[config.mk]
export PLATFORM = ihp-sg13g2
export DESIGN_NAME = qdiv_sequencer_flat
export DESIGN_NICKNAME = d
export VERILOG_FILES = /design/src/rtl/qdiv_sequencer_if.sv /design/src/rtl/qdiv_sequencer.sv /design/src/flat_wrapper.sv
export SDC_FILE = /design/constraint.sdc
export NUM_CORES = 1
export LEC_CHECK = 0
export BUFFER_PORTS_ARGS = -buffer_cell sg13g2_buf_1
export CORE_AREA = 18 18 277 331
export CTS_CLUSTER_DIAMETER = 150
export DETAILED_ROUTE_END_ITERATION = 8
export DIE_AREA = 0 0 295 349
export GPL_TIMING_DRIVEN = 0
export HOLD_SLACK_MARGIN = 0.08
export MAX_ROUTING_LAYER = Metal4
export PLACE_DENSITY = 0.78
export SYNTH_ARGS = -nofsm -noshare
export SYNTH_HDL_FRONTEND = slang
export SYNTH_SLANG_ARGS = --single-unit
[constraint.sdc]
create_clock -name clk -period 5.4 [get_ports clk]
set_input_delay 0.27 -clock clk [delete_from_list [all_inputs] [get_ports clk]]
set_output_delay 0.27 -clock clk [all_outputs]
set_load 0.005 [all_outputs]
[src/rtl/qdiv_sequencer_if.sv]
// Job intake, result return and divider-side signals of the Q15.16 divide job sequencer.
interface qdiv_sequencer_if;
  logic        in_valid;
  logic        in_ready;
  logic [31:0] in_dividend;
  logic [31:0] in_divisor;
  logic        out_valid;
  logic        out_ready;
  logic [31:0] out_quotient;
  logic        out_dz;
  logic        err_timeout;
  logic [31:0] div_dividend;
  logic [31:0] div_divisor;
  logic [31:0] div_quotient;
  logic        div_valid;
  logic        div_busy;

  modport slave (
    input  in_valid, in_dividend, in_divisor, out_ready, div_quotient, div_valid, div_busy,
    output in_ready, out_valid, out_quotient, out_dz, err_timeout, div_dividend, div_divisor
  );

  modport master (
    output in_valid, in_dividend, in_divisor, out_ready, div_quotient, div_valid, div_busy,
    input  in_ready, out_valid, out_quotient, out_dz, err_timeout, div_dividend, div_divisor
  );
endinterface

[src/rtl/qdiv_sequencer.sv]
// Job sequencer for the Q15.16 sign-magnitude iterative divider: queues jobs, issues them
// one at a time, answers divide-by-zero and repeated jobs locally, and bounds divider hangs.
module qdiv_sequencer #(
  parameter int unsigned DEPTH   = 4,
  parameter int unsigned TIMEOUT = 64,
  parameter logic [31:0] SAT_POS = 32'h7FFF_FFFF,
  parameter logic [31:0] SAT_NEG = 32'hFFFF_FFFF
) (
  input logic             clk,
  input logic             rst,
  qdiv_sequencer_if.slave bus
);
  localparam int unsigned AW  = $clog2(DEPTH);
  localparam int unsigned CW  = AW + 1;
  localparam int unsigned TW  = $clog2(TIMEOUT);
  localparam logic [31:0] ONE = 32'h0001_0000;

  typedef struct packed {
    logic [31:0] dividend;
    logic [31:0] divisor;
  } job_t;

  typedef enum logic [2:0] {IDLE, ISSUE, WAIT_BUSY, WAIT_DONE, RESULT} state_t;

  state_t        state;
  job_t          fifo_mem [DEPTH];
  logic [AW-1:0] wr_ptr;
  logic [AW-1:0] rd_ptr;
  logic [CW-1:0] count;
  logic [CW-1:0] count_next;
  job_t          head;
  job_t          job_q;
  job_t          div_job;
  logic [TW-1:0] timer;
  logic          timer_done;
  logic          cache_valid;
  logic [31:0]   cache_quotient;
  logic          push;
  logic          pop;

  function automatic logic [31:0] sat_val(input logic sign_a, input logic sign_b);
    return (sign_a == sign_b) ? SAT_POS : SAT_NEG;
  endfunction

  assign push       = bus.in_valid && bus.in_ready;
  assign pop        = (state == IDLE) && (count != '0) && !bus.out_valid;
  assign head       = fifo_mem[rd_ptr];
  // The cache key is always the operand pair currently held on the divider inputs.
  assign div_job    = {bus.div_dividend, bus.div_divisor};
  assign timer_done = (timer == TW'(TIMEOUT - 1));

  always_comb begin
    count_next = count;
    if (push && !pop) begin
      count_next = count + CW'(1);
    end else if (pop && !push) begin
      count_next = count - CW'(1);
    end
  end

  // Job storage; contents are meaningless outside the valid window so no reset.
  always_ff @(posedge clk) begin
    if (push) begin
      fifo_mem[wr_ptr] <= '{dividend: bus.in_dividend, divisor: bus.in_divisor};
    end
  end

  always_ff @(posedge clk or posedge rst) begin
    if (rst) begin
      wr_ptr       <= '0;
      rd_ptr       <= '0;
      count        <= '0;
      bus.in_ready <= 1'b1;
    end else begin
      if (push) wr_ptr <= wr_ptr + AW'(1);
      if (pop)  rd_ptr <= rd_ptr + AW'(1);
      count        <= count_next;
      bus.in_ready <= (count_next != CW'(DEPTH));
    end
  end

  always_ff @(posedge clk or posedge rst) begin
    if (rst) begin
      state            <= IDLE;
      job_q            <= '0;
      timer            <= '0;
      cache_valid      <= 1'b1;
      cache_quotient   <= '0;
      bus.div_dividend <= '0;
      bus.div_divisor  <= ONE;
      bus.out_valid    <= 1'b0;
      bus.out_quotient <= '0;
      bus.out_dz       <= 1'b0;
      bus.err_timeout  <= 1'b0;
    end else begin
      case (state)
        IDLE: begin
          if (pop) begin
            if (head.divisor[30:0] == 31'd0) begin
              bus.out_quotient <= sat_val(head.dividend[31], head.divisor[31]);
              bus.out_dz       <= 1'b1;
              state            <= RESULT;
            end else if (cache_valid && (head == div_job)) begin
              bus.out_quotient <= cache_quotient;
              bus.out_dz       <= 1'b0;
              state            <= RESULT;
            end else begin
              job_q <= head;
              state <= ISSUE;
            end
          end
        end
        ISSUE: begin
          bus.div_dividend <= job_q.dividend;
          bus.div_divisor  <= job_q.divisor;
          timer            <= '0;
          cache_valid      <= 1'b0;
          state            <= WAIT_BUSY;
        end
        // div_valid is only trusted once the divider has shown busy for this job.
        WAIT_BUSY, WAIT_DONE: begin
          timer <= timer + TW'(1);
          if ((state == WAIT_DONE) && bus.div_valid) begin
            bus.out_quotient <= bus.div_quotient;
            bus.out_dz       <= 1'b0;
            cache_quotient   <= bus.div_quotient;
            cache_valid      <= 1'b1;
            state            <= RESULT;
          end else if (timer_done) begin
            bus.out_quotient <= sat_val(bus.div_dividend[31], bus.div_divisor[31]);
            bus.out_dz       <= 1'b0;
            bus.err_timeout  <= 1'b1;
            cache_valid      <= 1'b0;
            state            <= RESULT;
          end else if ((state == WAIT_BUSY) && bus.div_busy) begin
            state <= WAIT_DONE;
          end
        end
        RESULT: begin
          if (!bus.out_valid) begin
            bus.out_valid <= 1'b1;
          end else if (bus.out_ready) begin
            bus.out_valid <= 1'b0;
            state         <= IDLE;
          end
        end
        default: state <= IDLE;
      endcase
    end
  end
endmodule
[src/flat_wrapper.sv]
// flat-port wrapper written by rule: the top's interface ports become plain ports
module qdiv_sequencer_flat 
#(
  parameter int unsigned DEPTH   = 4,
  parameter int unsigned TIMEOUT = 64,
  parameter logic [31:0] SAT_POS = 32'h7FFF_FFFF,
  parameter logic [31:0] SAT_NEG = 32'hFFFF_FFFF
)
  (clk, rst, bus_in_valid, bus_in_dividend, bus_in_divisor, bus_out_ready, bus_div_quotient, bus_div_valid, bus_div_busy, bus_in_ready, bus_out_valid, bus_out_quotient, bus_out_dz, bus_err_timeout, bus_div_dividend, bus_div_divisor);
  qdiv_sequencer_if bus_i ();
  input logic clk;
  input logic rst;
  input wire logic [$bits(bus_i.in_valid)-1:0] bus_in_valid;
  input wire logic [$bits(bus_i.in_dividend)-1:0] bus_in_dividend;
  input wire logic [$bits(bus_i.in_divisor)-1:0] bus_in_divisor;
  input wire logic [$bits(bus_i.out_ready)-1:0] bus_out_ready;
  input wire logic [$bits(bus_i.div_quotient)-1:0] bus_div_quotient;
  input wire logic [$bits(bus_i.div_valid)-1:0] bus_div_valid;
  input wire logic [$bits(bus_i.div_busy)-1:0] bus_div_busy;
  output wire logic [$bits(bus_i.in_ready)-1:0] bus_in_ready;
  output wire logic [$bits(bus_i.out_valid)-1:0] bus_out_valid;
  output wire logic [$bits(bus_i.out_quotient)-1:0] bus_out_quotient;
  output wire logic [$bits(bus_i.out_dz)-1:0] bus_out_dz;
  output wire logic [$bits(bus_i.err_timeout)-1:0] bus_err_timeout;
  output wire logic [$bits(bus_i.div_dividend)-1:0] bus_div_dividend;
  output wire logic [$bits(bus_i.div_divisor)-1:0] bus_div_divisor;
  assign bus_i.in_valid = bus_in_valid;
  assign bus_i.in_dividend = bus_in_dividend;
  assign bus_i.in_divisor = bus_in_divisor;
  assign bus_i.out_ready = bus_out_ready;
  assign bus_i.div_quotient = bus_div_quotient;
  assign bus_i.div_valid = bus_div_valid;
  assign bus_i.div_busy = bus_div_busy;
  assign bus_in_ready = bus_i.in_ready;
  assign bus_out_valid = bus_i.out_valid;
  assign bus_out_quotient = bus_i.out_quotient;
  assign bus_out_dz = bus_i.out_dz;
  assign bus_err_timeout = bus_i.err_timeout;
  assign bus_div_dividend = bus_i.div_dividend;
  assign bus_div_divisor = bus_i.div_divisor;
  qdiv_sequencer #(.DEPTH(DEPTH), .TIMEOUT(TIMEOUT), .SAT_POS(SAT_POS), .SAT_NEG(SAT_NEG)) u_core (.clk(clk), .rst(rst), .bus(bus_i));
endmodule
==> flow_summary.json, run 1 <==
{
  "status": "complete, but fails checks",
  "violations": "fanout limit",
  "drive_gt1_share_pct": 5.50,
  "ys_seq_elements": 469,
  "dp_cells": 2224,
  "yosysTopAreaCell": "dfrbpq_1",
  "cap_violations": 0,
  "clock_skew_ns": 0.00889,
  "max_freq_ghz": 0.195,
  "cp.arrival_ns": 5.32,
  "peakVddDrop_mv": 2.73,
  "post-cts-setup-buffers": 0,
  "wl_metal2_um": 47000,
  "hpwl_um": 72600,
  "crit_path_start_kind": "register",
  "via_count": 15257,
  "ys.flop_type": "dfrbpq_1",
  "drt_iter0_markers": 1032,
  "clockBufferDepth": 3,
  "avgViaCountPerCell": 6.61,
  "fp.dieH_um": 349,
  "first_pass_iters": 5,
  "end_kind": "register",
  "grt_pass1_wl_um": 132000,
  "avgSynthCellArea_sq_um": 24.1,
  "power_density_nw_per_um2": 244,
  "critPathKind": "reg2reg",
  "finalCritPeriodShare_pct": 95.0,
  "final_util_pct": 59.4,
  "critPathMaxFanout": 8,
  "worstMarginPinSlew_ns": 0.676,
  "synth.most_common_cell": "dfrbpq_1",
  "period_minus_slack_ns": 5.13,
  "cts.sinks": 469,
  "syn_to_final_growth_pct": 20.1,
  "metal4_length_um": 5100,
  "drv_fanout": 1,
  "portBuffers": 201,
  "io_pins": 202,
  "cts_tree": "done",
  "finalHoldViolCount": 0,
  "synth_cells": 1642,
  "layout.cells.non_filler": 2309,
  "metal3WireLength_um": 40600,
  "ys_types": 37,
  "synth_top_area_share_pct": 57.9,
  "postRouteAntennaNets": 0,
  "track_usage_pct": 15.9,
  "ys_top_cells_by_area": "dfrbpq_1 58%, mux2_1 21%, mux4_1 3.8%, buf_16 1.8%, o21ai_1 1.8%",
  "cts_buffers": 76,
  "slew_violations": 0,
  "path_clk_slew_ns": 0.02,
  "fp.dieArea_sq_um": 103000,
  "post_synth_instance_area_sq_um": 39700,
  "cts_root_buf": "buf_16",
  "taps": 0,
  "synth-seq-area-share_pct": 57.9,
  "filler_cell_count": 3819,
  "num_antenna_cells": 0,
  "clock_latency_ns": 0.32,
  "routedWlPerCell_um": 40.1,
  "cts_hold_buf": 2,
  "hp-class": "in2reg",
  "grt_pass1_vias": 15906,
  "drt-total-wl_um": 92700,
  "rsz0062_at_grt": "no",
  "h-tree-depth": 4,
  "slew_headroom_pct": 73.0,
  "antenna_found_initial": 0,
  "start_util_pct": 49.4,
  "synth_commonest_cells": "469 x dfrbpq_1, 464 x mux2_1, 105 x inv_1",
  "yosysWarningCount": 1,
  "coreArea_sq_um": 80200,
  "grt_overflow": 0,
  "cellLeakagePower_nw": 2410,
  "grt_max_degree": 17,
  "ctsResizeCount": 0,
  "die_w_um": 295,
  "tns_ns": 0,
  "finalSetupViolCount": 0,
  "drc": 0,
  "required_ns": 5.59,
  "gp_congestion": 0.678,
  "fin_nets": 2407,
  "row_count": 82
}
-- cells by family after synthesis --
family / Yosys count / synth area share, %
AO/OA/AOI/OAI: 170 / 4.31
XOR/XNOR: 48 / 1.76
buffers and inverters: 217 / 5.72
flip-flops: 469 / 57.9
multiplexers: 504 / 25.1
other: 1 / 0.0183
AND/OR/NAND/NOR: 233 / 5.17
-- power breakdown --
part / total, mW / switching, mW / internal [mW]
clock: 3.26 / 1.07 / 2.19
sequential: 6.34 / 0.348 / 5.99
combinational: 2.01 / 0.925 / 1.08
total: 11.6 / 2.34 / 9.26
-- layout by cell type (no fill, tap or decap), types with 4 or more instances in the layout --
cell      synthesis  final
and3_1            4      4
xnor2_1          34     34
buf_4             5      5
buf_16           16     97
nor3_1           24     24
nand2_1          84     84
a22oi_1          49     49
nor4_1           13     13
nor2b_1          17     17
nand3_1          10     10
inv_1           105    105
and2_1           11     11
buf_8            14     15
nand2b_1         11     11
mux4_1           40     40
a21o_1            8      8
o21ai_1          78     78
buf_1            73    400
tiehi             1    256
xor2_1           14     14
a221oi_1          8      8
nor2_1           30     30
nand4_1          13     13
mux2_1          464    464
a21oi_1          26     26
dfrbpq_1        469    469
-- worst paths after layout --
check / start / to / slack [ns] / cells after the start
worst max-delay path: u_core.rd_ptr[1]$_DFFE_PP0P_ / u_core.job_q[37]$_DFFE_PP0P_ / 0.27 / 20
worst min-delay path: bus_div_quotient[18] / u_core.cache_quotient[18]$_DFFE_PP0P_ / 0.13 / 3
worst max register to register: u_core.rd_ptr[1]$_DFFE_PP0P_ / u_core.job_q[37]$_DFFE_PP0P_ / 0.27 / 20
worst min register to register: u_core.job_q[33]$_DFFE_PP0P_ / u_core.bus.div_dividend[1]$_DFFE_PP0P_ / 0.29 / 2
max in group asynchronous: rst / u_core.cache_quotient[15]$_DFFE_PP0P_ / 3.87 / 7
min in group asynchronous: rst / u_core.cache_quotient[20]$_DFFE_PP0P_ / 0.69 / 4
-- routing by layer --
metal,vias to the layer above,global-route usage (%),share of wire [%]
Metal1,7318,-,-
Metal2,7343,28.3,51
Metal3,596,18.1,44
Metal4,0,0.776,5.5
Metal5,-,-,0
-- flip-flops by register name, summed over array words and instances (netlist names) --
signal	flops
u_core.cache_valid	1
u_core.job_q	64
u_core.bus.in_ready	1
u_core.count	3
u_core.bus.out_quotient	32
u_core.bus.err_timeout	1
u_core.cache_quotient	32
u_core.bus.div_dividend	32
u_core.rd_ptr	2
u_core.bus.div_divisor	32
u_core.fifo_mem	256
u_core.state	3
u_core.bus.out_dz	1
u_core.wr_ptr	2
u_core.timer	6
u_core.bus.out_valid	1
-- critical path, stage by stage, from the launching register on --
cell,delay (ns)
dfrbpq_1,0.21
buf_16,0.09
buf_1,0.37
buf_8,0.19
buf_1,0.33
buf_8,0.18
buf_1,0.37
buf_8,0.19
buf_1,0.38
mux4_1,0.26
xnor2_1,0.19
nand4_1,0.20
nor3_1,0.20
nand4_1,0.23
nand2b_2,0.19
nand3b_1,0.08
buf_8,0.10
buf_1,0.43
buf_16,0.20
buf_1,0.34
mux2_1,0.25
-- stage by stage --
stage	worst slack [ns]	power, mW	hold slack, ns	cell area (sq um)
floorplan	1.31	7.68	0.257	41500
global placement	-0.0598	8.22	0.272	43000
detailed placement	0.348	8.33	0.277	43900
CTS	0.303	11.6	0.0813	47600
global route	0.0481	11.9	0.0916	47600
finish	0.267	11.6	0.129	47600
-- final cells by class --
| cell class | count | area, sq um | area share, % |
|---|---|---|---|
| sequential | 469 | 23000 | 48.2 |
| multi-input combinational | 955 | 14400 | 30.2 |
| clock buffer | 82 | 3700 | 7.77 |
| timing repair buffer | 330 | 2420 | 5.09 |
| tie | 256 | 1860 | 3.90 |
| buffer | 111 | 1690 | 3.54 |
| inverter | 106 | 582 | 1.22 |
No activity file was read; power rests on OpenSTA's default activity.
==> run 2, diff against run 1 <==
- ABC_AREA: unset -> 1
- CORE_AREA: 18 18 277 331 -> 18 18 281 337
- DIE_AREA: 0 0 295 349 -> 0 0 299 355
- PLACE_DENSITY: 0.78 -> 0.77
==> run 2 against run 1 <==
Effect of this change: the flow still finishes with violations (fanout limit); utilization about the same; clock skew down 0.00093 ns; power up 40%; count of clock-buffer cells in the layout unchanged; first-iteration DRC count up 74%; clock power about the same; non-clock buffer count up 114.
==> flow_summary.json, run 2 <==
{
  "violations": "fanout limit",
  "via_count": 20312,
  "grt_pass1_vias": 19616,
  "row_count": 84,
  "reg_top3": "u_core.fifo_mem: 256 flops, u_core.job_q: 64 flops",
  "regMostFlops": "u_core.fifo_mem",
  "cellLeakagePower_nw": 2450,
  "worst_hold_slack_ns": 0.135,
  "slew_violations": 0,
  "track_usage_pct": 18.0,
  "avgSynthCellArea_sq_um": 16.7,
  "finalHoldViolCount": 0,
  "grt_overflow": 0,
  "ctsResizeCount": 0,
  "post-cts-setup-buffers": 0,
  "use_metal4_pct": 1.78,
  "ys_seq_elements": 469,
  "cts_tree": "done",
  "p_sw_mw": 5.06,
  "critPathMaxFanout": 8,
  "cap_violations": 0,
  "clock_latency_ns": 0.32,
  "avgViaCountPerCell": 6.36,
  "r2r_slack_ns": 1.73,
  "grt-busiest-layer": "Metal2",
  "multi_input_area_sq_um": 14900,
  "hp-class": "in2reg",
  "period_minus_slack_ns": 3.67,
  "yosysTopAreaCell": "dfrbpq_1",
  "crit_path_start_kind": "register",
  "synth_commonest_cells": "637 x nand2_1, 469 x dfrbpq_1, 350 x o21ai_1",
  "synth_cells": 2467,
  "rr_worst_depth": 23,
  "p_int_mw": 11.2,
  "yosysWarningCount": 1,
  "coreArea_sq_um": 83400,
  "status": "complete, but fails checks",
  "routedWlPerCell_um": 33.9,
  "post_synth_instance_area_sq_um": 41200,
  "max_freq_ghz": 0.272,
  "ys_types": 32,
  "cts.sinks": 469,
  "gp_congestion": 0.605,
  "fin_nets": 3291,
  "wl_metal2_um": 50700,
  "synth.most_common_cell": "nand2_1",
  "drv_fanout": 1,
  "filler_cell_count": 4326,
  "seq_area_sq_um": 23000,
  "finalCritPeriodShare_pct": 68.1,
  "critPathKind": "reg2reg",
  "metal3_usage_pct": 19.5,
  "postRouteAntennaNets": 0,
  "clock_skew_ns": 0.00796,
  "fp.dieArea_sq_um": 106000,
  "cts_buffers": 76,
  "required_ns": 5.58,
  "critical_path.startpoint": "u_core.rd_ptr[0]$_DFFE_PP0P_",
  "grt_max_degree": 17,
  "metal4_length_um": 11500,
  "drive_gt1_share_pct": 9.52,
  "final_cell_mix": "637 x nand2_1, 475 x buf_1, 469 x dfrbpq_1",
  "cts_root_buf": "buf_16",
  "path_clk_slew_ns": 0.02,
  "power_density_nw_per_um2": 329,
  "synth_top_area_share_pct": 55.8,
  "crit_end": "u_core.job_q[19]$_DFFE_PP0P_",
  "fp.dieH_um": 355,
  "die_w_um": 299,
  "ys_top_cells_by_area": "dfrbpq_1 56%, nand2_1 11%, o21ai_1 7.7%, nand2_2 3.1%, nand3_1 3.0%",
  "cts_hold_buf": 0,
  "use_metal2_pct": 32.3,
  "syn_to_final_growth_pct": 20.3,
  "io_pins": 202,
  "clockBufferDepth": 3,
  "metal3WireLength_um": 45900,
  "h-tree-depth": 4,
  "portBuffers": 201,
  "start_util_pct": 49.4,
  "r2r_start": "u_core.rd_ptr[0]$_DFFE_PP0P_",
  "pwr-share-seq_pct": 45.9,
  "power_mw": 16.3,
  "drt_iter0_markers": 1797,
  "p_comb_share_pct": 34.0,
  "grt_pass1_wl_um": 155000,
  "num_antenna_cells": 0,
  "largest_register_ffs": 256,
  "first_pass_iters": 5,
  "finalSetupViolCount": 0,
  "switching_share_pct": 31.1,
  "end_kind": "register",
  "drc": 0,
  "taps": 0,
  "peakVddDrop_mv": 9.16,
  "hpwl_um": 86800,
  "drt-total-wl_um": 108000,
  "cp.arrival_ns": 3.86,
  "p_clk_share_pct": 20.1,
  "worstMarginPinSlew_ns": 0.489,
  "layout_commonest_cell": "nand2_1",
  "slew_headroom_pct": 80.5,
  "rsz0062_at_grt": "no",
  "reg2reg_to": "u_core.job_q[19]$_DFFE_PP0P_",
  "antenna_found_initial": 0,
  "ys.flop_type": "dfrbpq_1",
  "synth-seq-area-share_pct": 55.8
}
==> run 2: logic make-up (layout without fill, tap and decap cells) <==
group | count (synthesis) | after routing | synth area share [%]
simple gates | 1132 | 1132 | 22.4
buf+inv | 320 | 791 | 7.99
xor+xnor | 36 | 36 | 1.27
other cells | 1 | 256 | 0.0176
mux | 53 | 53 | 2.34
compound gates | 456 | 456 | 10.1
flops | 469 | 469 | 55.8
==> run 2: critical path, cell delays in order, from the launching register on <==
cell	delay, ns
dfrbpq_1	0.21
buf_16	0.10
buf_16	0.07
buf_1	0.28
buf_16	0.16
buf_1	0.21
buf_16	0.14
buf_1	0.21
o21ai_1	0.11
nand2_1	0.14
nand2_1	0.08
nor2_1	0.06
nand2b_1	0.06
nor2_1	0.07
nand2_1	0.11
buf_4	0.11
buf_1	0.17
nand3_1	0.09
buf_2	0.13
buf_8	0.10
buf_1	0.30
buf_4	0.21
buf_1	0.27
o21ai_1	0.13
==> run 2: cell type report <==
cell class	count	share of cell area [%]
Sequential cell	469	46.4
Multi-Input combinational cell	1677	30.1
Clock buffer	82	7.47
Timing Repair Buffer	389	5.70
Buffer	166	4.89
Tie cell	256	3.75
Inverter	154	1.74
==> run 2: per-layer routing <==
layer | vias to the layer above | part of all wire [%]
Metal5 | - | 0
Metal1 | 9591 | -
Metal2 | 9584 | 47
Metal3 | 1137 | 42
Metal4 | 0 | 11
==> run 2: worst min-delay path by stage <==
stage	start	endpoint	cells past startpoint	slack (ns)
detailed placement	u_core.job_q[16]$_DFFE_PP0P_	u_core.bus.div_divisor[16]$_DFFE_PP1P_	1	0.27
global route	bus_div_quotient[29]	u_core.cache_quotient[29]$_DFFE_PP0P_	3	0.09
global placement	u_core.job_q[16]$_DFFE_PP0P_	u_core.bus.div_divisor[16]$_DFFE_PP1P_	1	0.26
floorplan	u_core.job_q[16]$_DFFE_PP0P_	u_core.bus.div_divisor[16]$_DFFE_PP1P_	1	0.25
CTS	bus_div_quotient[29]	u_core.cache_quotient[29]$_DFFE_PP0P_	3	0.09
finish	bus_div_quotient[29]	u_core.cache_quotient[29]$_DFFE_PP0P_	3	0.13
==> run 2: stage by stage <==
| stage | instances | util (%) | instance area [sq um] | setup slack [ns] | TNS, ns |
|---|---|---|---|---|---|
| detailed placement | 3111 | 55.0 | 45800 | 1.78 | 0 |
| global route | 3193 | 59.4 | 49500 | 1.45 | 0 |
| finish | 3193 | 59.4 | 49500 | 1.73 | 0 |
| CTS | 3193 | 59.4 | 49500 | 1.75 | 0 |
| floorplan | 2722 | - | 43000 | 1.31 | 0 |
| global placement | 2923 | 53.3 | 44500 | -0.0544 | -1.87 |
==> run 2: power by group through the flow <==
| stage | Sequential, mW | Clock, mW | Combinational, mW |
|---|---|---|---|
| finish | 7.47 | 3.27 | 5.54 |
| CTS | 7.45 | 3.25 | 5.48 |
| detailed placement | 7.48 | 0 | 5.44 |
| global route | 7.56 | 3.38 | 6.02 |
| global placement | 7.46 | 0 | 4.95 |
| floorplan | 7.35 | 0 | 3.49 |
==> run 3, diff against run 2 <==
- PLACE_DENSITY: 0.77 -> 0.8
- clock period: 5.4 -> 3.05 ns (I/O delays scaled with it)
==> run 3 against run 2 <==
Effect of this change: cell count up 2.4%; register-to-register slack got worse by 1.6 ns; highest routed layer unchanged; critical path type unchanged; non-clock buffer count is 76 higher; the run still ends with fanout limit unresolved; first-iteration DRC count about the same; largest power group unchanged.
==> flow_summary.json, run 3 (synthesis results as in run 2) <==
{
  "status": "complete, but fails checks",
  "violations": "fanout limit",
  "multi_input_area_sq_um": 14900,
  "drv_fanout": 1,
  "p_comb_share_pct": 34.4,
  "gp_congestion": 0.610,
  "drt_iter0_markers": 1796,
  "cp_slowest_stage_delay_ns": 0.24,
  "post-cts-setup-buffers": 0,
  "metal4_length_um": 11800,
  "end_kind": "register",
  "finalHoldViolCount": 0,
  "final_cell_mix": "635 x nand2_1, 469 x dfrbpq_1, 439 x buf_1",
  "path_clk_slew_ns": 0.03,
  "pwr-share-seq_pct": 45.6,
  "io_pins": 202,
  "post-place-ws_ns": -0.528,
  "critPathMaxFanout": 8,
  "power_mw": 29.0,
  "cts_buffers": 76,
  "finalCritPeriodShare_pct": 94.3,
  "hp-class": "in2reg",
  "cts.sinks": 469,
  "max_freq_ghz": 0.348,
  "syn_to_final_growth_pct": 23.7,
  "p_sw_mw": 9.04,
  "reg_top3": "u_core.fifo_mem: 256 flops, u_core.job_q: 64 flops",
  "p_int_mw": 20.0,
  "fin_ws_ns": 0.173,
  "metal3WireLength_um": 46400,
  "power_density_nw_per_um2": 570,
  "period_minus_slack_ns": 2.88,
  "taps": 0,
  "grt_pass1_wl_um": 159000,
  "hpwl_um": 85800,
  "required_ns": 3.25,
  "tns_ns": 0,
  "clockBufferDepth": 3,
  "row_count": 84,
  "layout_commonest_cell": "nand2_1",
  "slew_violations": 0,
  "finalSetupViolCount": 0,
  "seq_area_sq_um": 23000,
  "filler_cell_count": 4129,
  "wl_metal2_um": 51500,
  "avgViaCountPerCell": 6.32,
  "path_cells": "buf_16 > buf_8 > buf_1 > buf_8 > buf_2 > a21oi_1 > o21ai_1 > nand2_2 > nand2_1 > nor2_1 > nand2b_1 > nor2_1 > nand2_1 > buf_4 > buf_2 > nand3_1 > buf_8 > nand3_1 > buf_4 > buf_16 > buf_1 > nand2_2 > nand2_2",
  "peakVddDrop_mv": 42.1,
  "slew_headroom_pct": 84.4,
  "critPathKind": "reg2reg",
  "fin_area_sq_um": 50900,
  "die_w_um": 299,
  "h-tree-depth": 4,
  "clock_skew_ns": 0.0121,
  "start_util_pct": 49.4,
  "worstMarginPinSlew_ns": 0.390,
  "drive_gt1_share_pct": 10.4,
  "switching_share_pct": 31.2,
  "crit_path_start_kind": "register",
  "cap_violations": 0,
  "first_pass_iters": 5,
  "critical-path-slowest-cell": "buf_1",
  "portBuffers": 201,
  "coreArea_sq_um": 83400,
  "drt-total-wl_um": 110000,
  "rsz0062_at_grt": "no",
  "grt_pass1_vias": 20031,
  "antenna_found_initial": 0,
  "place_area_sq_um": 45800,
  "cts_tree": "done",
  "cts_root_buf": "buf_16",
  "fin_nets": 3367,
  "via_count": 20656,
  "drc": 0,
  "fp.dieH_um": 355,
  "track_usage_pct": 18.2,
  "grt_max_degree": 17,
  "fp.dieArea_sq_um": 106000,
  "grt_overflow": 0,
  "cellLeakagePower_nw": 2410,
  "regMostFlops": "u_core.fifo_mem",
  "largest_register_ffs": 256,
  "routedWlPerCell_um": 33.6,
  "final_util_pct": 61.0,
  "num_antenna_cells": 0,
  "clock_latency_ns": 0.32,
  "postRouteAntennaNets": 0,
  "p_clk_share_pct": 19.9,
  "cp.arrival_ns": 3.08
}
[run 3: area by class of cell]
type	count	area share [%]
Sequential cell	469	45.1
Timing Repair Buffer	465	8.22
Tie cell	256	3.65
Inverter	154	1.70
Buffer	166	4.76
Clock buffer	82	7.27
Multi-Input combinational cell	1677	29.3
[run 3: path summary, 6_finish.rpt]
| path | from | end | slack, ns | depth (start not counted) |
|---|---|---|---|---|
| min in group asynchronous | rst | u_core.job_q[54]$_DFFE_PP0P_ | 0.41 | 4 |
| setup reg to reg | u_core.rd_ptr[0]$_DFFE_PP0P_ | u_core.bus.out_quotient[11]$_DFFE_PP0P_ | 0.17 | 23 |
| hold / removal | bus_in_divisor[16] | u_core.fifo_mem[0][16]$_DFFE_PP_ | 0.11 | 3 |
| setup / recovery | u_core.rd_ptr[0]$_DFFE_PP0P_ | u_core.bus.out_quotient[11]$_DFFE_PP0P_ | 0.17 | 23 |
| hold reg to reg | u_core.job_q[16]$_DFFE_PP0P_ | u_core.bus.div_divisor[16]$_DFFE_PP1P_ | 0.27 | 1 |
| max in group asynchronous | rst | u_core.bus.out_quotient[29]$_DFFE_PP0P_ | 1.76 | 7 |
[run 3: stage by stage]
step	hold slack [ns]	std cells
after floorplan	0.248	2722
after global placement	0.260	2923
after detailed placement	0.264	3108
after CTS	0.0823	3269
after global routing	0.102	3269
final	0.111	3269
[run 3: layer usage]
| metal | vias to the layer above | global-route usage [%] | part of all wire (%) |
|---|---|---|---|
| Metal3 | 1235 | 19.6 | 42 |
| Metal1 | 9738 | - | - |
| Metal2 | 9683 | 32.9 | 47 |
| Metal4 | 0 | 1.89 | 11 |
| Metal5 | - | - | 0 |
[run 3: worst max-delay path: cells and delay by family, from the launching register on]
| kind | cells | cell delay [ns] |
|---|---|---|
| buffers and inverters | 11 | 1.60 |
| AOI/OAI and AO/OA | 2 | 0.20 |
| and+or+nand+nor | 10 | 0.75 |
| DFF | 1 | 0.21 |
[run 3: power by group through the flow]
stage | clock network (mW) | logic, mW | registers, mW
finish | 5.78 | 9.98 | 13.2
global route | 5.98 | 10.8 | 13.4
CTS | 5.75 | 9.80 | 13.2
detailed placement | 0 | 9.61 | 13.2
global placement | 0 | 8.75 | 13.2
floorplan | 0 | 6.18 | 13.0
[run 3: repair_timing]
item                                   CTS  global route
pin swaps                                1             1
gates resized for setup                 27            14
setup endpoints to repair               91            66
endpoints found under the hold margin  212             0
hold buffers                            79             0
